Note: the PDK is modified. The flow below ran on ASAP7 with modified .lib files, in which the cells' delays, pin capacitances and power were randomly rescaled. The results are therefore not those of the original ASAP7. The other PDK files (.lef, .gds, wire RC) are unchanged.

--- src/rtl/mem_arbiter_if.sv ---
// Cache-pair / RAM port bundle for mem_arbiter.
// master: arbiter side; slave: requesters plus RAM.
interface mem_arbiter_if #(
    parameter int ADDR_W = 32,
    parameter int DATA_W = 32
);
    logic              ireq;
    logic [ADDR_W-1:0] iaddr;
    logic              dren;
    logic              dwen;
    logic [ADDR_W-1:0] daddr;
    logic [DATA_W-1:0] dstore;
    logic              ihit;
    logic [DATA_W-1:0] iload;
    logic              dhit;
    logic [DATA_W-1:0] dload;
    logic              ram_ren;
    logic              ram_wen;
    logic [ADDR_W-1:0] ram_addr;
    logic [DATA_W-1:0] ram_store;
    logic [DATA_W-1:0] ram_load;
    logic              ram_ready;
    logic              arb_err;

    modport master (
        input  ireq, iaddr, dren, dwen, daddr, dstore, ram_load, ram_ready,
        output ihit, iload, dhit, dload, ram_ren, ram_wen, ram_addr, ram_store, arb_err
    );

    modport slave (
        output ireq, iaddr, dren, dwen, daddr, dstore, ram_load, ram_ready,
        input  ihit, iload, dhit, dload, ram_ren, ram_wen, ram_addr, ram_store, arb_err
    );
endinterface

--- src/rtl/mem_arbiter.sv ---
// Shares one RAM port between I-fetch and D load/store; D has priority (MEM_ARB_FAIR_EN: alternate).
// Latency: hit 2 cycles after request plus one per RAM wait cycle; timeout aborts without a hit.
// Backpressure: requests are held until their hit; one access in flight, latched values rule.
module mem_arbiter #(
    parameter int ADDR_W  = 32,
    parameter int DATA_W  = 32,
    parameter int TIMEOUT = 255
) (
    input  logic          CLK,
    input  logic          RST,
    mem_arbiter_if.master bus
);
    typedef enum logic [1:0] {IDLE = 2'd0, BUSY = 2'd1, DONE = 2'd2} state_t;

    localparam logic [7:0] TMO_LAST = 8'(TIMEOUT - 1);

    state_t     state;
    state_t     state_nxt;
    logic       own;        // 1: D side owns the current access
    logic       op_wr;
    logic [7:0] tmo_cnt;
    logic       d_req;
    logic       i_req;
    logic       grant;
    logic       grant_d;
    logic       ram_done;
    logic       tmo_hit;

    assign d_req = bus.dren | bus.dwen;
    assign i_req = bus.ireq;

`ifdef MEM_ARB_FAIR_EN
    logic last_own;

    always_ff @(posedge CLK or posedge RST) begin
        if (RST)
            last_own <= 1'b0;
        else if (state == DONE)
            last_own <= own;
    end

    // Under contention the side that did not own the previous access wins.
    assign grant_d = d_req & (~i_req | ~last_own);
`else
    assign grant_d = d_req;
`endif

    always_ff @(posedge CLK or posedge RST) begin
        if (RST)
            state <= IDLE;
        else
            state <= state_nxt;
    end

    always_comb begin
        state_nxt = state;
        case (state)
            IDLE:    if (grant) state_nxt = BUSY;
            BUSY: begin
                if (ram_done)
                    state_nxt = DONE;
                else if (tmo_hit)
                    state_nxt = IDLE;
            end
            DONE:    state_nxt = IDLE;
            default: state_nxt = IDLE;
        endcase
    end

    always_comb begin
        grant    = 1'b0;
        ram_done = 1'b0;
        tmo_hit  = 1'b0;
        case (state)
            IDLE: grant = d_req | i_req;
            BUSY: begin
                ram_done = bus.ram_ready;
                tmo_hit  = ~bus.ram_ready && (tmo_cnt == TMO_LAST);
            end
            default: ;
        endcase
    end

    always_ff @(posedge CLK or posedge RST) begin
        if (RST) begin
            own           <= 1'b0;
            op_wr         <= 1'b0;
            tmo_cnt       <= '0;
            bus.ihit      <= 1'b0;
            bus.dhit      <= 1'b0;
            bus.iload     <= '0;
            bus.dload     <= '0;
            bus.ram_ren   <= 1'b0;
            bus.ram_wen   <= 1'b0;
            bus.ram_addr  <= '0;
            bus.ram_store <= '0;
            bus.arb_err   <= 1'b0;
        end else begin
            bus.ihit <= 1'b0;
            bus.dhit <= 1'b0;
            if (grant) begin
                // dren&dwen together resolves to a write
                own           <= grant_d;
                op_wr         <= grant_d & bus.dwen;
                bus.ram_addr  <= grant_d ? bus.daddr : bus.iaddr;
                bus.ram_store <= grant_d ? bus.dstore : '0;
                bus.ram_ren   <= ~(grant_d & bus.dwen);
                bus.ram_wen   <= grant_d & bus.dwen;
                tmo_cnt       <= '0;
            end
            if (ram_done) begin
                bus.ram_ren <= 1'b0;
                bus.ram_wen <= 1'b0;
                if (own) begin
                    bus.dhit  <= 1'b1;
                    bus.dload <= op_wr ? '0 : bus.ram_load;
                end else begin
                    bus.ihit  <= 1'b1;
                    bus.iload <= bus.ram_load;
                end
            end else if (tmo_hit) begin
                bus.ram_ren <= 1'b0;
                bus.ram_wen <= 1'b0;
                bus.arb_err <= 1'b1;
            end else if (state == BUSY) begin
                tmo_cnt <= tmo_cnt + 8'd1;
            end
        end
    end

    a_no_rw_both: assert property (@(posedge CLK) disable iff (RST) !(bus.dren && bus.dwen));
    a_strobe_excl: assert property (@(posedge CLK) disable iff (RST) !(bus.ram_ren && bus.ram_wen));
    a_hit_excl: assert property (@(posedge CLK) disable iff (RST) !(bus.ihit && bus.dhit));
endmodule

--- src/flat_wrapper.sv ---
// flat-port wrapper written by rule: the top's interface ports become plain ports
module mem_arbiter_flat 
#(
    parameter int ADDR_W  = 32,
    parameter int DATA_W  = 32,
    parameter int TIMEOUT = 255
)
  (CLK, RST, bus_ireq, bus_iaddr, bus_dren, bus_dwen, bus_daddr, bus_dstore, bus_ram_load, bus_ram_ready, bus_ihit, bus_iload, bus_dhit, bus_dload, bus_ram_ren, bus_ram_wen, bus_ram_addr, bus_ram_store, bus_arb_err);
  mem_arbiter_if #(.ADDR_W(ADDR_W), .DATA_W(DATA_W)) bus_i ();
  input  logic CLK;
  input  logic RST;
  input wire logic [$bits(bus_i.ireq)-1:0] bus_ireq;
  input wire logic [$bits(bus_i.iaddr)-1:0] bus_iaddr;
  input wire logic [$bits(bus_i.dren)-1:0] bus_dren;
  input wire logic [$bits(bus_i.dwen)-1:0] bus_dwen;
  input wire logic [$bits(bus_i.daddr)-1:0] bus_daddr;
  input wire logic [$bits(bus_i.dstore)-1:0] bus_dstore;
  input wire logic [$bits(bus_i.ram_load)-1:0] bus_ram_load;
  input wire logic [$bits(bus_i.ram_ready)-1:0] bus_ram_ready;
  output wire logic [$bits(bus_i.ihit)-1:0] bus_ihit;
  output wire logic [$bits(bus_i.iload)-1:0] bus_iload;
  output wire logic [$bits(bus_i.dhit)-1:0] bus_dhit;
  output wire logic [$bits(bus_i.dload)-1:0] bus_dload;
  output wire logic [$bits(bus_i.ram_ren)-1:0] bus_ram_ren;
  output wire logic [$bits(bus_i.ram_wen)-1:0] bus_ram_wen;
  output wire logic [$bits(bus_i.ram_addr)-1:0] bus_ram_addr;
  output wire logic [$bits(bus_i.ram_store)-1:0] bus_ram_store;
  output wire logic [$bits(bus_i.arb_err)-1:0] bus_arb_err;
  assign bus_i.ireq = bus_ireq;
  assign bus_i.iaddr = bus_iaddr;
  assign bus_i.dren = bus_dren;
  assign bus_i.dwen = bus_dwen;
  assign bus_i.daddr = bus_daddr;
  assign bus_i.dstore = bus_dstore;
  assign bus_i.ram_load = bus_ram_load;
  assign bus_i.ram_ready = bus_ram_ready;
  assign bus_ihit = bus_i.ihit;
  assign bus_iload = bus_i.iload;
  assign bus_dhit = bus_i.dhit;
  assign bus_dload = bus_i.dload;
  assign bus_ram_ren = bus_i.ram_ren;
  assign bus_ram_wen = bus_i.ram_wen;
  assign bus_ram_addr = bus_i.ram_addr;
  assign bus_ram_store = bus_i.ram_store;
  assign bus_arb_err = bus_i.arb_err;
  mem_arbiter #(.ADDR_W(ADDR_W), .DATA_W(DATA_W), .TIMEOUT(TIMEOUT)) u_core (.CLK(CLK), .RST(RST), .bus(bus_i));
endmodule
--- config.mk ---
export PLATFORM = asap7
export DESIGN_NAME = mem_arbiter_flat
export DESIGN_NICKNAME = d
export VERILOG_FILES = /design/src/rtl/mem_arbiter_if.sv /design/src/rtl/mem_arbiter.sv /design/src/flat_wrapper.sv
export SDC_FILE = /design/constraint.sdc
export NUM_CORES = 1
export LEC_CHECK = 0
export BUFFER_PORTS_ARGS = -buffer_cell BUFx4_ASAP7_75t_R
export CAP_MARGIN = 20
export CELL_PAD_IN_SITES_DETAIL_PLACEMENT = 1
export CELL_PAD_IN_SITES_GLOBAL_PLACEMENT = 1
export CORE_MARGIN = 2
export CORE_UTILIZATION = 43
export CORNER = TC
export DETAILED_ROUTE_END_ITERATION = 16
export PLACE_DENSITY_LB_ADDON = 0.25
export SKIP_CTS_REPAIR_TIMING = 1
export SYNTH_ARGS = -nofsm -noshare
export SYNTH_HDL_FRONTEND = slang
export SYNTH_SLANG_ARGS = --single-unit
export TC_NLDM_LIB_FILES = /design/modified/asap7sc7p5t_AO_RVT_TT_nldm_211120.lib /design/modified/asap7sc7p5t_INVBUF_RVT_TT_nldm_220122.lib /design/modified/asap7sc7p5t_OA_RVT_TT_nldm_211120.lib /design/modified/asap7sc7p5t_SIMPLE_RVT_TT_nldm_211120.lib /design/modified/asap7sc7p5t_SEQ_RVT_TT_nldm_220123.lib
export TNS_END_PERCENT = 20
--- constraint.sdc ---
# times in ps, capacitances in fF
create_clock -name CLK -period 1800 [get_ports CLK]
set_input_delay 360 -clock CLK [delete_from_list [all_inputs] [get_ports CLK]]
set_output_delay 360 -clock CLK [all_outputs]
set_load 0.5 [all_outputs]
--- asap7_excerpts/config.mk ---
# Some lines of asap7/config.mk
# A value set with ?= is a default, which the design's own settings replace.
export DONT_USE_CELLS          = *x1p*_ASAP7* *xp*_ASAP7*
export DONT_USE_CELLS          += SDF* ICG*
export PLACE_DENSITY ?= 0.60
export MIN_ROUTING_LAYER       ?= M2
export MIN_CLK_ROUTING_LAYER   ?= M4
export MAX_ROUTING_LAYER       ?= M7
--- asap7_excerpts/tech.lef ---
# Some lines of asap7/lef/asap7_tech_1x_201209.lef
LAYER M1
  TYPE ROUTING ;
  DIRECTION VERTICAL ;
  PITCH 0.036 ;
  WIDTH 0.018 ;
END M1
LAYER M2
  TYPE ROUTING ;
  DIRECTION HORIZONTAL ;
  WIDTH 0.018 ;
  PITCH 0.045 0.036 ;
END M2
LAYER M3
  TYPE ROUTING ;
  DIRECTION VERTICAL ;
  PITCH 0.036 ;
  WIDTH 0.018 ;
END M3
LAYER M4
  TYPE ROUTING ;
  DIRECTION HORIZONTAL ;
  PITCH 0.048 ;
  WIDTH 0.024 ;
END M4
LAYER M5
  TYPE ROUTING ;
  DIRECTION VERTICAL ;
  PITCH 0.048 ;
  WIDTH 0.024 ;
END M5
LAYER M6
  TYPE ROUTING ;
  DIRECTION HORIZONTAL ;
  PITCH 0.064 ;
  WIDTH 0.032 ;
END M6
LAYER M7
  TYPE ROUTING ;
  DIRECTION VERTICAL ;
  PITCH 0.064 ;
  WIDTH 0.032 ;
  TYPE ROUTING ;
  DIRECTION VERTICAL ;
END M7
# Some lines of asap7/lef/asap7sc7p5t_28_R_1x_220121a.lef
SITE asap7sc7p5t
  CLASS CORE ;
  SIZE 0.054 BY 0.270 ;
END asap7sc7p5t
--- asap7_excerpts/setRC.tcl ---
# Some lines of asap7/setRC.tcl
# kohm/um and fF/um, for estimates until the routed wires are extracted.
set_layer_rc -layer M2 -resistance 4.62311E-02 -capacitance 1.84542E-01
set_layer_rc -layer M3 -resistance 3.63251E-02 -capacitance 1.53955E-01
set_layer_rc -layer M4 -resistance 2.03083E-02 -capacitance 1.89434E-01
set_layer_rc -layer M5 -resistance 1.93005E-02 -capacitance 1.71593E-01
set_layer_rc -layer M6 -resistance 1.18619E-02 -capacitance 1.76146E-01
set_layer_rc -layer M7 -resistance 1.25311E-02 -capacitance 1.47030E-01
set_wire_rc -signal -resistance 3.23151E-02 -capacitance 1.73323E-01
set_wire_rc -clock -resistance 5.13971E-02 -capacitance 1.44549E-01
--- asap7_excerpts/modified/cells.lib ---
/* Modified .lib (not the original ASAP7 values) */
/* Excerpt of the modified library that the flow read. Cells: for some kinds of gate, the type with
   the most instances after synthesis (run 1). It also covers part of the worst setup path after
   layout (run 1). Some of that path's arcs have their delay table, with only the index points near
   the path's slews and loads. Where several tables fit an arc's edges, the slowest sets its delay;
   tables that set no delay on this path are left out. Further tables are examples, with their first
   few index points only. Units and nominal conditions, the same in each file, are given once. Other
   cells, attributes and tables are omitted. */
/* /design/modified/asap7sc7p5t_AO_RVT_TT_nldm_211120.lib (modified) */
library (asap7sc7p5t_AO_RVT_TT_nldm_211120) {
  delay_model : table_lookup;
  capacitive_load_unit (1,ff);
  leakage_power_unit : "1pW";
  time_unit : "1ps";
  voltage_unit : "1V";
  input_threshold_pct_fall : 50;
  input_threshold_pct_rise : 50;
  nom_voltage : 0.7;
  output_threshold_pct_fall : 50;
  output_threshold_pct_rise : 50;
  slew_lower_threshold_pct_fall : 10;
  slew_lower_threshold_pct_rise : 10;
  slew_upper_threshold_pct_fall : 90;
  slew_upper_threshold_pct_rise : 90;
  lu_table_template (delay_template_7x7_x1) {
    variable_1 : input_net_transition;
    variable_2 : total_output_net_capacitance;
  }
  cell (AO21x1_ASAP7_75t_R) {
    area : 0.08748;
    leakage_power () {
      value : 89.7864;
    }
    pin (Y) {
      direction : output;
      function : "(A1 * A2) + (B)";
      timing () {
        related_pin : "A1";
        timing_sense : positive_unate;
        timing_type : combinational;
        cell_rise (delay_template_7x7_x1) {
          index_1 ("5, 10, 20");
          index_2 ("0.72, 1.44, 2.88");
          values ( \
            "18.5114, 22.1447, 28.7467", \
            "19.7414, 23.3729, 29.9689", \
            "22.0008, 25.6362, 32.2456" \
          );
        }
      }
    }
    pin (A1) {
      direction : input;
      capacitance : 0.43926;
      rise_capacitance : 0.43926;
      fall_capacitance : 0.432508;
    }
    pin (A2) {
      direction : input;
      capacitance : 0.450316;
      rise_capacitance : 0.450316;
      fall_capacitance : 0.449992;
    }
    pin (B) {
      direction : input;
      capacitance : 0.450882;
      rise_capacitance : 0.445963;
      fall_capacitance : 0.450882;
    }
  }
}
/* /design/modified/asap7sc7p5t_INVBUF_RVT_TT_nldm_220122.lib (modified) */
library (asap7sc7p5t_INVBUF_RVT_TT_nldm_211120) {
  lu_table_template (delay_template_7x7_x1) {
    variable_1 : input_net_transition;
    variable_2 : total_output_net_capacitance;
  }
  power_lut_template (power_template_7x7_x1) {
    variable_1 : input_transition_time;
    variable_2 : total_output_net_capacitance;
  }
  cell (BUFx2_ASAP7_75t_R) {
    area : 0.0729;
    leakage_power () {
      value : 90.0412;
    }
    pin (Y) {
      direction : output;
      function : "A";
    }
    pin (A) {
      direction : input;
      capacitance : 0.480851;
      rise_capacitance : 0.480851;
      fall_capacitance : 0.480807;
    }
  }
  cell (BUFx4_ASAP7_75t_R) {
    area : 0.10206;
    pin (Y) {
      direction : output;
      function : "A";
      timing () {
        related_pin : "A";
        timing_sense : positive_unate;
        timing_type : combinational;
        cell_fall (delay_template_7x7_x1) {
          index_1 ("5, 10");
          index_2 ("11.52, 23.04");
          values ( \
            "44.0575, 56.6553", \
            "46.0742, 58.7166" \
          );
        }
      }
    }
    pin (A) {
      direction : input;
      capacitance : 0.484876;
      rise_capacitance : 0.484876;
      fall_capacitance : 0.484735;
    }
  }
  cell (INVx1_ASAP7_75t_R) {
    area : 0.04374;
    leakage_power () {
      value : 37.3459;
    }
    pin (Y) {
      direction : output;
      function : "!A";
      timing () {
        related_pin : "A";
        timing_sense : negative_unate;
        timing_type : combinational;
        cell_rise (delay_template_7x7_x1) {
          index_1 ("5, 10");
          index_2 ("0.72, 1.44, 2.88");
          values ( \
            "9.60094, 13.6793, 21.6499", \
            "12.0921, 16.1461, 24.0649" \
          );
        }
      }
      internal_power () {
        related_pin : "A";
        rise_power (power_template_7x7_x1) {
          index_1 ("5, 10, 20");
          index_2 ("0.72, 1.44");
          values ( \
            "0.149538, 0.153451", \
            "0.142972, 0.146663", \
            "0.140669, 0.143002" \
          );
        }
      }
    }
    pin (A) {
      direction : input;
      capacitance : 0.650924;
      rise_capacitance : 0.650924;
      fall_capacitance : 0.650629;
    }
  }
}
/* /design/modified/asap7sc7p5t_OA_RVT_TT_nldm_211120.lib (modified) */
library (asap7sc7p5t_OA_RVT_TT_nldm_211120) {
  lu_table_template (delay_template_7x7_x1) {
    variable_1 : input_net_transition;
    variable_2 : total_output_net_capacitance;
  }
  power_lut_template (power_template_7x7_x1) {
    variable_1 : input_transition_time;
    variable_2 : total_output_net_capacitance;
  }
  cell (OA21x2_ASAP7_75t_R) {
    area : 0.10206;
    leakage_power () {
      value : 103.137;
    }
    pin (Y) {
      direction : output;
      function : "(A1 * B) + (A2 * B)";
      timing () {
        related_pin : "A2";
        timing_sense : positive_unate;
        timing_type : combinational;
        cell_fall (delay_template_7x7_x1) {
          index_1 ("80, 160");
          index_2 ("23.04, 46.08");
          values ( \
            "117.336, 171.007", \
            "135.875, 189.964" \
          );
        }
      }
      internal_power () {
        related_pin : "B";
        when : "(!A1 * A2)";
        rise_power (power_template_7x7_x1) {
          index_1 ("5, 10");
          index_2 ("1.44, 2.88, 5.76");
          values ( \
            "0.154469, 0.161933, 0.169507", \
            "0.151176, 0.158415, 0.166182" \
          );
        }
      }
    }
    pin (A1) {
      direction : input;
      capacitance : 0.571325;
      rise_capacitance : 0.563559;
      fall_capacitance : 0.571325;
    }
    pin (A2) {
      direction : input;
      capacitance : 0.602438;
      rise_capacitance : 0.601442;
      fall_capacitance : 0.602438;
    }
    pin (B) {
      direction : input;
      capacitance : 0.589834;
      rise_capacitance : 0.589834;
      fall_capacitance : 0.582064;
    }
  }
  cell (OAI21x1_ASAP7_75t_R) {
    area : 0.11664;
    pin (Y) {
      direction : output;
      function : "(!A1 * !A2) + (!B)";
      timing () {
        related_pin : "B";
        timing_sense : negative_unate;
        timing_type : combinational;
        when : "(!A1 * A2)";
        cell_rise (delay_template_7x7_x1) {
          index_1 ("20, 40, 80");
          index_2 ("0.72, 1.44, 2.88");
          values ( \
            "14.3864, 17.5554, 22.7203", \
            "19.1373, 23.6521, 30.7657", \
            "25.5971, 31.8726, 41.7112" \
          );
        }
      }
    }
    pin (A1) {
      direction : input;
      capacitance : 1.14577;
      rise_capacitance : 1.14577;
      fall_capacitance : 1.12996;
    }
    pin (A2) {
      direction : input;
      capacitance : 0.981072;
      rise_capacitance : 0.981072;
      fall_capacitance : 0.980995;
    }
    pin (B) {
      direction : input;
      capacitance : 1.28821;
      rise_capacitance : 1.28601;
      fall_capacitance : 1.28821;
    }
  }
}
/* /design/modified/asap7sc7p5t_SIMPLE_RVT_TT_nldm_211120.lib (modified) */
library (asap7sc7p5t_SIMPLE_RVT_TT_nldm_211120) {
  lu_table_template (delay_template_7x7_x1) {
    variable_1 : input_net_transition;
    variable_2 : total_output_net_capacitance;
  }
  cell (AND3x1_ASAP7_75t_R) {
    area : 0.08748;
    leakage_power () {
      value : 52.3952;
    }
    pin (Y) {
      direction : output;
      function : "(A * B * C)";
      timing () {
        related_pin : "A";
        timing_sense : positive_unate;
        timing_type : combinational;
        cell_rise (delay_template_7x7_x1) {
          index_1 ("5, 10, 20");
          index_2 ("0.72, 1.44");
          values ( \
            "37.2354, 43.6655", \
            "39.4383, 45.9488", \
            "44.3107, 50.634" \
          );
        }
      }
    }
    pin (A) {
      direction : input;
      capacitance : 0.642833;
      rise_capacitance : 0.642121;
      fall_capacitance : 0.642833;
    }
    pin (B) {
      direction : input;
      capacitance : 0.602786;
      rise_capacitance : 0.602786;
      fall_capacitance : 0.5898;
    }
    pin (C) {
      direction : input;
      capacitance : 0.601996;
      rise_capacitance : 0.601996;
      fall_capacitance : 0.587812;
    }
  }
  cell (NAND2x1_ASAP7_75t_R) {
    area : 0.08748;
    leakage_power () {
      value : 62.0401;
    }
    pin (Y) {
      direction : output;
      function : "(!A) + (!B)";
      timing () {
        related_pin : "A";
        timing_sense : negative_unate;
        timing_type : combinational;
        cell_rise (delay_template_7x7_x1) {
          index_1 ("5, 10, 20");
          index_2 ("0.72, 1.44");
          values ( \
            "16.8109, 21.6129", \
            "19.5899, 24.5495", \
            "25.5161, 30.3823" \
          );
        }
      }
    }
    pin (A) {
      direction : input;
      capacitance : 1.0694;
      rise_capacitance : 1.0694;
      fall_capacitance : 1.03029;
    }
    pin (B) {
      direction : input;
      capacitance : 1.06956;
      rise_capacitance : 1.06795;
      fall_capacitance : 1.06956;
    }
  }
  cell (NOR2x1_ASAP7_75t_R) {
    area : 0.08748;
    leakage_power () {
      value : 33.6457;
    }
    pin (Y) {
      direction : output;
      function : "(!A * !B)";
      timing () {
        related_pin : "A";
        timing_sense : negative_unate;
        timing_type : combinational;
        cell_rise (delay_template_7x7_x1) {
          index_1 ("5, 10");
          index_2 ("0.72, 1.44, 2.88");
          values ( \
            "15.1937, 19.7867, 28.835", \
            "17.6552, 22.2845, 31.3798" \
          );
        }
      }
    }
    pin (A) {
      direction : input;
      capacitance : 0.791074;
      rise_capacitance : 0.761357;
      fall_capacitance : 0.791074;
    }
    pin (B) {
      direction : input;
      capacitance : 0.803572;
      rise_capacitance : 0.803572;
      fall_capacitance : 0.801621;
    }
  }
  cell (OR2x2_ASAP7_75t_R) {
    area : 0.08748;
    leakage_power () {
      value : 64.58;
    }
    pin (Y) {
      direction : output;
      function : "(A) + (B)";
      timing () {
        related_pin : "B";
        timing_sense : positive_unate;
        timing_type : combinational;
        cell_fall (delay_template_7x7_x1) {
          index_1 ("20, 40, 80");
          index_2 ("11.52, 23.04");
          values ( \
            "82.2891, 116.015", \
            "92.9958, 126.579", \
            "108.786, 142.808" \
          );
        }
      }
    }
    pin (A) {
      direction : input;
      capacitance : 0.405374;
      rise_capacitance : 0.396366;
      fall_capacitance : 0.405374;
    }
    pin (B) {
      direction : input;
      capacitance : 0.416611;
      rise_capacitance : 0.416611;
      fall_capacitance : 0.415647;
    }
  }
  cell (OR3x1_ASAP7_75t_R) {
    area : 0.08748;
    pin (Y) {
      direction : output;
      function : "(A) + (B) + (C)";
      timing () {
        related_pin : "B";
        timing_sense : positive_unate;
        timing_type : combinational;
        cell_fall (delay_template_7x7_x1) {
          index_1 ("40, 80, 160, 320");
          index_2 ("0.72, 1.44, 2.88, 5.76");
          values ( \
            "62.7401, 69.1666, 79.7567, 98.0373", \
            "74.6782, 81.4327, 92.3951, 111.217", \
            "92.4027, 99.6244, 111.113, 130.255", \
            "119.971, 127.742, 140.197, 159.997" \
          );
        }
      }
    }
    pin (A) {
      direction : input;
      capacitance : 0.473207;
      rise_capacitance : 0.473207;
      fall_capacitance : 0.47153;
    }
    pin (B) {
      direction : input;
      capacitance : 0.44245;
      rise_capacitance : 0.433394;
      fall_capacitance : 0.44245;
    }
    pin (C) {
      direction : input;
      capacitance : 0.442678;
      rise_capacitance : 0.432778;
      fall_capacitance : 0.442678;
    }
  }
  cell (TIEHIx1_ASAP7_75t_R) {
    area : 0.04374;
    leakage_power () {
      value : 0.727771;
    }
    pin (H) {
      direction : output;
      function : "1";
    }
  }
  cell (XOR2x2_ASAP7_75t_R) {
    area : 0.16038;
    leakage_power () {
      value : 134.005;
    }
    pin (Y) {
      direction : output;
      function : "(A * !B) + (!A * B)";
      timing () {
        related_pin : "A";
        timing_sense : positive_unate;
        timing_type : combinational;
        when : "!B";
        cell_rise (delay_template_7x7_x1) {
          index_1 ("5, 10");
          index_2 ("1.44, 2.88");
          values ( \
            "30.4605, 35.6264", \
            "32.0556, 37.218" \
          );
        }
      }
    }
    pin (A) {
      direction : input;
      capacitance : 1.06817;
      rise_capacitance : 0.973411;
      fall_capacitance : 1.06817;
    }
    pin (B) {
      direction : input;
      capacitance : 1.12756;
      rise_capacitance : 1.12756;
      fall_capacitance : 1.11863;
    }
  }
}
/* /design/modified/asap7sc7p5t_SEQ_RVT_TT_nldm_220123.lib (modified) */
library (asap7sc7p5t_SEQ_RVT_TT_nldm_220123) {
  lu_table_template (delay_template_7x7) {
    variable_1 : input_net_transition;
    variable_2 : total_output_net_capacitance;
  }
  power_lut_template (passive_power_template_7x1) {
    variable_1 : input_transition_time;
  }
  cell (DFFASRHQNx1_ASAP7_75t_R) {
    area : 0.37908;
    leakage_power () {
      value : 121.193;
    }
    pin (QN) {
      direction : output;
      function : "IQN";
      timing () {
        related_pin : "CLK";
        timing_sense : non_unate;
        timing_type : rising_edge;
        cell_rise (delay_template_7x7) {
          index_1 ("5, 10");
          index_2 ("0.72, 1.44");
          values ( \
            "60.0046, 66.0729", \
            "62.0225, 68.0889" \
          );
        }
      }
    }
    pin (CLK) {
      direction : input;
      capacitance : 0.527705;
      rise_capacitance : 0.527705;
      fall_capacitance : 0.525649;
      internal_power () {
        when : "(!D * !RESETN * !SETN * !QN)";
        rise_power (passive_power_template_7x1) {
          index_1 ("5, 10");
          values ( \
            "0.213611, 0.211286" \
          );
        }
      }
    }
    pin (D) {
      direction : input;
      capacitance : 0.640314;
      rise_capacitance : 0.640314;
      fall_capacitance : 0.636981;
    }
    pin (RESETN) {
      direction : input;
      capacitance : 0.843361;
      rise_capacitance : 0.843361;
      fall_capacitance : 0.840549;
    }
    pin (SETN) {
      direction : input;
      capacitance : 1.23057;
      rise_capacitance : 1.22805;
      fall_capacitance : 1.23057;
    }
    ff (IQN,IQNN) {
      clear : "!SETN";
      clocked_on : "CLK";
      next_state : "!D";
      preset : "!RESETN";
    }
  }
}
The following results are with the modified .lib, not the original.
# The excerpt's cells in the synthesized netlist (run 1)
[synth_cell_usage]
columns = ["lib_cell", "n", "area_um2"]
rows = [
  ["INVx1", 146, 6.386],
  ["DFFASRHQNx1", 145, 54.967],
  ["BUFx2", 73, 5.322],
  ["AO21x1", 71, 6.211],
  ["OA21x2", 68, 6.940],
  ["OR2x2", 67, 5.861],
  ["AND3x1", 35, 3.062],
  ["OR3x1", 34, 2.974],
  ["OAI21x1", 6, 0.700],
  ["NOR2x1", 4, 0.350],
  ["NAND2x1", 3, 0.262],
  ["XOR2x2", 1, 0.160],
  ["TIEHIx1", 1, 0.044],
  ["other types (10)", 56, 6.255],
  ["total", 710, 99.494],
]

# Worst setup path after layout (run 1), arc by arc
# Extracted parasitics: loads include the wires, and delays are computed at the effective capacitance, not at the whole load.
[layout_launch]
path_type = "in2reg"
port_arrival_ps = 360.0
[layout_path_arcs]
columns = ["lib_cell", "arc", "edges", "input_wire_delay_ps", "input_transition_ps", "fanout", "load_fF", "cell_delay_ps"]
rows = [
  ["BUFx4", "A->Y", "fall->fall", 0.0, 0.1, 35, 21.67, 50.0],
  ["OR2x2", "B->Y", "fall->fall", 5.2, 62.3, 35, 20.29, 123.4],
  ["OA21x2", "A2->Y", "fall->fall", 1.9, 143.7, 35, 27.07, 134.6],
  ["OR3x1", "B->Y", "fall->fall", 4.0, 156.3, 1, 1.45, 98.8],
  ["OAI21x1", "B->Y", "fall->rise", 0.1, 35.4, 1, 0.72, 18.0],
]
[layout_capture]
t_arrival_ps = 796.1
t_required_ps = 1871.6
setup_slack_ps = 1075.5

The following results are with the modified .lib, not the original.
==> results of run 1 <==
-- flip-flops by register name, summed over array words and instances, names as in the netlist --
register              count
u_core.bus.arb_err        1
u_core.bus.dhit           1
u_core.bus.dload         32
u_core.bus.ihit           1
u_core.bus.iload         32
u_core.bus.ram_addr      32
u_core.bus.ram_ren        1
u_core.bus.ram_store     32
u_core.bus.ram_wen        1
u_core.op_wr              1
u_core.own                1
u_core.state              2
u_core.tmo_cnt            8
-- metal layers --
metal	up-vias	GRT usage (%)	wire, um
M7	-	0	0
M6	0	0	0
M5	0	4.241	208
M4	170	6.646	434
M3	562	17.47	1290
M2	4175	18.10	943
M1	2829	-	-
-- placed cells by master, fill, tap and decap left out, types with 16 or more instances in the layout --
cell	instances
BUFx4_ASAP7_75t_R	267
DFFASRHQNx1_ASAP7_75t_R	145
TIEHIx1_ASAP7_75t_R	145
INVx1_ASAP7_75t_R	144
AO21x1_ASAP7_75t_R	71
OA21x2_ASAP7_75t_R	68
OR2x2_ASAP7_75t_R	67
AND3x1_ASAP7_75t_R	35
OR3x1_ASAP7_75t_R	34
AO32x1_ASAP7_75t_R	32
BUFx10_ASAP7_75t_R	16
-- power groups by stage --
stage	registers, mW	clock network, mW	logic (mW)
floorplan	0.141	0	0.137
global placement	0.141	0	0.231
detailed placement	0.143	0	0.234
CTS	0.140	0.107	0.235
global route	0.142	0.110	0.244
finish	0.140	0.106	0.231
-- cells by family (layout without fill, tap and decap cells) --
kind of cell	after synthesis	in the layout	share of synthesized area [%]
AND/OR/NAND/NOR	157	157	14.14
buffers and inverters	224	452	12.15
flip-flops	145	145	55.25
AO/OA/AOI/OAI	182	182	18.26
XOR/XNOR	1	1	0.1612
other	1	145	0.04396
-- final timing paths --
kind | from | to | cells after the start
min in group asynchronous | RST | u_core.bus.iload[3] | 2
setup / recovery | bus_dren | u_core.tmo_cnt[0] | 5
hold / removal | u_core.bus.arb_err | u_core.bus.arb_err | 1
setup reg to reg | u_core.state[0] | u_core.bus.dload[24] | 6
hold reg to reg | u_core.bus.arb_err | u_core.bus.arb_err | 1
max in group asynchronous | RST | u_core.bus.ram_store[20] | 3
-- final cells by class --
type / count / area, sq um
multi-input cells: 340 / 32.40
repair buffers: 272 / 27.73
fillers: 1685 / 86.90
flip-flops and latches: 145 / 54.97
inverters: 148 / 6.561
clock inverters: 13 / 2.712
well taps: 110 / 3.208
clock buffers: 19 / 3.718
tie cells: 145 / 6.342
-- worst reg2reg max path, stage delays in order (launching register included) --
cell,delay [ps]
DFFASRHQNx1_ASAP7_75t_R,90
INVx2_ASAP7_75t_R,29
AND3x4_ASAP7_75t_R,62
NAND2x2_ASAP7_75t_R,91
INVx2_ASAP7_75t_R,149
AND3x1_ASAP7_75t_R,84
AO21x1_ASAP7_75t_R,28
-- per-stage QoR --
step           instances  utilization (%)  hold slack [ps]
3_5_place_dp        1160            58.44            70.73
6_report            1192            61.30            71.92
3_3_place_gp        1160            58.44            71.65
2_1_floorplan        854                -            67.98
4_1_cts             1192            61.30            71.09
5_1_grt             1192            61.30            72.84
==> run summary, run 1 <==
## Clocking
• worst skew pair latency: 104 ps
• number of sinks handled by clock tree synthesis: 145
• clk buf depth: 2
• Root Driver: BUFx4_ASAP7_75t_R
• clock-pin slew on the worst setup and hold paths: 21 ps
• total clock buffers created by CTS: 17
• TritonCTS clock tree: built
• CTS HTree Levels: 4

## Timing
• final setup margin: 1075 ps
• total count of max-transition violations in the final report: 0
• unrepaired setup endpoints after global routing: false
• Layout Skew: 6.605 ps
• highest achievable clock rate: 1.380 GHz
• worst slew margin relative to its limit: 23.80%
• Hold Violations, Final: 0
• number of setup violations in the final report: 0
• crit path time final: 724.5 ps
• share of the cycle needed by the critical path after routing: 40.25%
• Slew @ Worst Pin: 243.8 ps
• total negative slack: 0 ps

## Yosys
• most instantiated library cell after synthesis: INVx1_ASAP7_75t_R
• YS warnings: 1
• synthesis-stage register bit count: 145
• most frequently used flop master after synthesis: DFFASRHQNx1_ASAP7_75t_R
• number of cells produced by synthesis: 710
• Distinct cells, synth: 23
• ranking of synthesized cells by area: DFFASRHQNx1_ASAP7_75t_R 55%, OA21x2_ASAP7_75t_R 7.0%, INVx1_ASAP7_75t_R 6.4%, AO21x1_ASAP7_75t_R 6.2%, OR2x2_ASAP7_75t_R 5.9%
• share of Yosys cell area claimed by the top area cell type: 55.25%
• leading area contributor after synthesis: DFFASRHQNx1_ASAP7_75t_R
• Syn Area/Cell: 0.1401 sq um
• Async SR Flop Fraction: 100.0%
• list of most frequent post-synthesis cells: 146 x INVx1_ASAP7_75t_R, 145 x DFFASRHQNx1_ASAP7_75t_R, 73 x BUFx2_ASAP7_75t_R
• post-synthesis instance area: 99.49 sq um
• sequential-to-total area share from yosys stat: 55.25%

## Placement
• worst slack, placed: 969.1 ps
• Post-DP HPWL: 2.166 mm
• count of buffers from port buffering: 266
• cell area reported after detailed placement: 131.2 sq um
• RePlAce Congestion: 0.5772

## Cells and area
• final net count: 1203
• fraction of layout instances using a drive strength above 1: 41.87%
• synthesis-to-layout area growth: 38.33%
• Final Cell Area: 137.6 sq um
• Inserted Diodes: 0

## Routing
• wire length after detailed routing: 2.878 mm
• number of remaining DRC errors: 0
• Wirelength per Cell: 2.414 um
• number of detailed-routing iterations run before antenna repair: 4
• vias after detailed routing: 7736
• count of antenna-violating nets left after detailed routing: 0
• drt first-iter violations: 215
• routed via count divided by cell count: 6.490

## Pwr
• logic gate share of total power: 48.4%
• switching pwr: 152.4 uW
• Peak supply drop: 1.027 mV
• sw frac: 31.96%
• internal power of the cells: 324.3 uW
• total power density per cell area: 3463 nW/um^2
• Leak: 60.22 nW
• Clk pwr share: 22.2%
• Reg power frac: 29.4%
• PnR Total Power: 476.7 uW

## Outcome
• status: completed

## Critical path
• Top Family by Delay on Critical Path: simple AND/OR/NAND/NOR gates
• crit end category: flop
• buffering stage count on the worst path with inverters included: 1
• standard cell with the maximum stage delay on the critical path: OA21x2_ASAP7_75t_R
• ordered list of cells on the worst path: BUFx4 -> OR2x2 -> OA21x2 -> OR3x1 -> OAI21x1
• WP data arrival: 796 ps
• startpoint type of the worst setup path: input pin
• type of the worst setup path: in2reg
• required time reported for the critical path endpoint: 1872 ps
• CP max FO: 35
• FF-to-FF setup slack: 1258 ps
• Largest stage delay, worst path: 135 ps

## Floorplan
• height of the die: 19.21 um
• IO Pins: 267
• starting density of the core: 44.31%
• Horiz. Die Dim: 19.21 um
• die outline area: 369.1 sq um
• Placeable Area: 224.5 sq um
• cell row count: 55

## Global route
• wire length of the first global-routing pass: 4.315 mm
• pin count of the biggest net entering global routing: 85
• All-Layer GR Usage: 9.353%
• via count of the first global-routing pass: 7567
• residual overflow from global routing: 0

## Worst hold path
• kind of path behind the tightest hold check: reg2reg

## Job
• max-capacitance violation count: 0

No activity file was read; power rests on OpenSTA's default activity.
==> run 2, diff against run 1 <==
--- a/config.mk
+++ b/config.mk
@@ -10,7 +10,7 @@
 export CELL_PAD_IN_SITES_DETAIL_PLACEMENT = 1
 export CELL_PAD_IN_SITES_GLOBAL_PLACEMENT = 1
 export CORE_MARGIN = 2
-export CORE_UTILIZATION = 43
+export CORE_UTILIZATION = 36
 export CORNER = TC
 export DETAILED_ROUTE_END_ITERATION = 16
 export PLACE_DENSITY_LB_ADDON = 0.25
==> constraint.sdc (replaced) <==
# times in ps, capacitances in fF
create_clock -name CLK -period 600 [get_ports CLK]
set_input_delay 120 -clock CLK [delete_from_list [all_inputs] [get_ports CLK]]
set_output_delay 120 -clock CLK [all_outputs]
set_load 0.5 [all_outputs]
The following results are with the modified .lib, not the original.
==> run 2 against run 1 <==
Register-to-register slack got worse by 1100 ps. Routed wire length rose by 0.21%. Clock skew up 1.8 ps. Critical path type is now reg2reg. Combinational power increased to 3.0 times the previous value. Die area increased by 15%. Count of clock-buffer cells in the layout grew 2. Critical endpoint is now u_core.bus.dload[30]. First-iteration DRC count shrank 37%. Cell area about the same. Power rose to 3.0 times the previous value.
==> run summary, run 2 (synthesis gave the netlist of run 1 again) <==
## Floorplan
• cell row count: 60, was 55
• starting density of the core: 37.17%, was 44.31%
• Horiz. Die Dim: 20.62 um, was 19.21 um
• height of the die: 20.62 um, was 19.21 um
• Placeable Area: 267.7 sq um, was 224.5 sq um
• IO Pins: 267, unchanged
• die outline area: 425.3 sq um, was 369.1 sq um

## Routing
• routed via count divided by cell count: 6.374, was 6.490
• wire length after detailed routing: 2.884 mm, was 2.878 mm
• number of detailed-routing iterations run before antenna repair: 4, unchanged
• vias after detailed routing: 7693, was 7736
• Wirelength per Cell: 2.389 um, was 2.414 um
• count of antenna-violating nets left after detailed routing: 0, unchanged
• drt first-iter violations: 135, was 215
• number of remaining DRC errors: 0, unchanged

## Job
• max-capacitance violation count: 0, unchanged

## Timing
• final setup margin: 173.9 ps, was 1075 ps
• Hold Violations, Final: 0, unchanged
• Slew @ Worst Pin: 228.1 ps, was 243.8 ps
• Layout Skew: 8.366 ps, was 6.605 ps
• highest achievable clock rate: 2.347 GHz
• total count of max-transition violations in the final report: 0, unchanged
• share of the cycle needed by the critical path after routing: 71.02%
• worst slew margin relative to its limit: 28.71%, was 23.80%
• unrepaired setup endpoints after global routing: false, unchanged
• number of setup violations in the final report: 0, unchanged
• crit path time final: 426.1 ps
• total negative slack: 0 ps, unchanged

## Critical path
• WP data arrival: 506 ps, was 796 ps
• dominant cell type by count on the critical path: INVx2_ASAP7_75t_R
• CP max FO: 33, was 35
• Top Family by Delay on Critical Path: simple AND/OR/NAND/NOR gates, unchanged
• ordered list of cells on the worst path: INVx2 -> AND3x4 -> NAND2x2 -> INVx2 -> AND3x1 -> AO21x1, was BUFx4 -> OR2x2 -> OA21x2 -> OR3x1 -> OAI21x1
• start of the worst register-to-register path: u_core.state[0], unchanged
• startpoint type of the worst setup path: flop, was input pin
• type of the worst setup path: reg2reg, was in2reg
• required time reported for the critical path endpoint: 680 ps, was 1872 ps
• Largest stage delay, worst path: 94 ps, was 135 ps
• buffering stage count on the worst path with inverters included: 2, was 1
• startpoint of the worst setup timing path: u_core.state[0], was bus_dren
• crit end category: flop, unchanged
• standard cell with the maximum stage delay on the critical path: DFFASRHQNx1_ASAP7_75t_R, was OA21x2_ASAP7_75t_R

## Global route
• pin count of the biggest net entering global routing: 80, was 85
• wire length of the first global-routing pass: 4.329 mm, was 4.315 mm
• via count of the first global-routing pass: 7454, was 7567
• residual overflow from global routing: 0, unchanged
• All-Layer GR Usage: 8.098%, was 9.353%

## Cells and area
• Final Cell Area: 137.7 sq um, was 137.6 sq um
• number of standard cells in the final layout excluding fillers: 1207, was 1192
• synthesis-to-layout area growth: 38.44%, was 38.33%
• fill cell total of the finished layout: 1849, was 1685
• combined area of the multi-input logic cells: 32.40 sq um, unchanged
• final net count: 1208, was 1203
• highest-count cells in the layout ignoring fill and taps: 267 x BUFx4_ASAP7_75t_R, 145 x DFFASRHQNx1_ASAP7_75t_R, 145 x TIEHIx1_ASAP7_75t_R, 144 x INVx1_ASAP7_75t_R, 71 x AO21x1_ASAP7_75t_R, unchanged
• Inserted Diodes: 0, unchanged
• commonest non-fill, non-tap cell in the layout: BUFx4_ASAP7_75t_R, unchanged
• fraction of layout instances using a drive strength above 1: 42.13%, was 41.87%
• FF/Latch Area: 54.97 sq um, unchanged

## Clocking
• number of sinks handled by clock tree synthesis: 145, unchanged
• clk buf depth: 2, unchanged
• TritonCTS clock tree: built, unchanged
• CTS HTree Levels: 4, unchanged
• clock-pin slew on the worst setup and hold paths: 25 ps, was 21 ps
• worst skew pair latency: 104 ps, about the same
• Root Driver: BUFx4_ASAP7_75t_R, unchanged
• total clock buffers created by CTS: 17, unchanged

## Placement
• worst slack, placed: 129.1 ps, was 969.1 ps
• Post-DP HPWL: 2.157 mm, was 2.166 mm
• cell area reported after detailed placement: 132.0 sq um, was 131.2 sq um
• count of buffers from port buffering: 266, unchanged
• RePlAce Congestion: 0.5694, was 0.5772
• number of placed instances with taps included: 1175, was 1160

## Pwr
• total power density per cell area: 10390 nW/um^2, was 3463 nW/um^2
• Peak supply drop: 4.330 mV, was 1.027 mV
• Leak: 60.65 nW, was 60.22 nW

## Worst hold path
• hold path startpoint: bus_dstore[29], was u_core.bus.arb_err
• kind of path behind the tightest hold check: in2reg, was reg2reg

## Outcome
• status: completed, unchanged

## run 2: cell count changes in the layout (fill, tap and decap cells not counted)
cell	previous run	this run
CKINVDCx6p67_ASAP7_75t_R	4	0
CKINVDCx5p33_ASAP7_75t_R	2	3
BUFx6f_ASAP7_75t_R	1	3
INVx5_ASAP7_75t_R	3	2
INVx6_ASAP7_75t_R	1	4
INVx4_ASAP7_75t_R	3	2
BUFx3_ASAP7_75t_R	6	11
## run 2: through the flow
stage	power (mW)	hold slack [ps]	utilization [%]
5_1_grt	1.493	39.58	51.45
3_5_place_dp	1.130	71.70	49.30
6_report	1.431	47.15	51.45
2_1_floorplan	0.8323	67.98	-
3_3_place_gp	1.125	71.30	49.30
4_1_cts	1.450	44.91	51.45
## run 2: final timing paths
kind,end,cells after the start,slack [ps]
max in group asynchronous,u_core.op_wr,3,360
hold reg to reg,u_core.bus.arb_err,1,71
setup reg to reg,u_core.bus.dload[30],6,174
hold / removal,u_core.bus.ram_store[29],2,47
setup / recovery,u_core.bus.dload[30],6,174
min in group asynchronous,u_core.bus.dload[25],2,57
## run 2: routing by layer
layer / vias to the layer above / routed length (um) / part of all wire, % / track usage [%]
M1: 2839 / - / - / -
M2: 4165 / 991 / 34 / 15.91
M3: 515 / 1223 / 42 / 14.25
M4: 172 / 420 / 15 / 5.914
M5: 2 / 248 / 8.6 / 4.397
M6: 0 / 0 / 0 / 0
M7: - / 0 / 0 / 0
## run 2: worst register-to-register path, delay by kind of cell (launching register included)
family          cells  stage delay (ps)
compound gates      1               22
buf+inv             2              121
flops               1               93
simple gates        3              165
## run 2: final cells by class
type	instances	share of cell area, %
tie	145	4.605
multi-input combinational	340	23.52
inverter	148	4.785
clock buffer	21	2.911
clock inverter	11	1.281
sequential	145	39.91
tap	120	2.540
timing repair buffer	277	20.45
## run 2: power breakdown
part           switching (mW)  total [mW]  internal (mW)
Combinational           0.266       0.691          0.425
Clock                   0.136       0.319          0.182
Sequential             0.0473       0.421          0.374
Total                   0.449        1.43          0.982
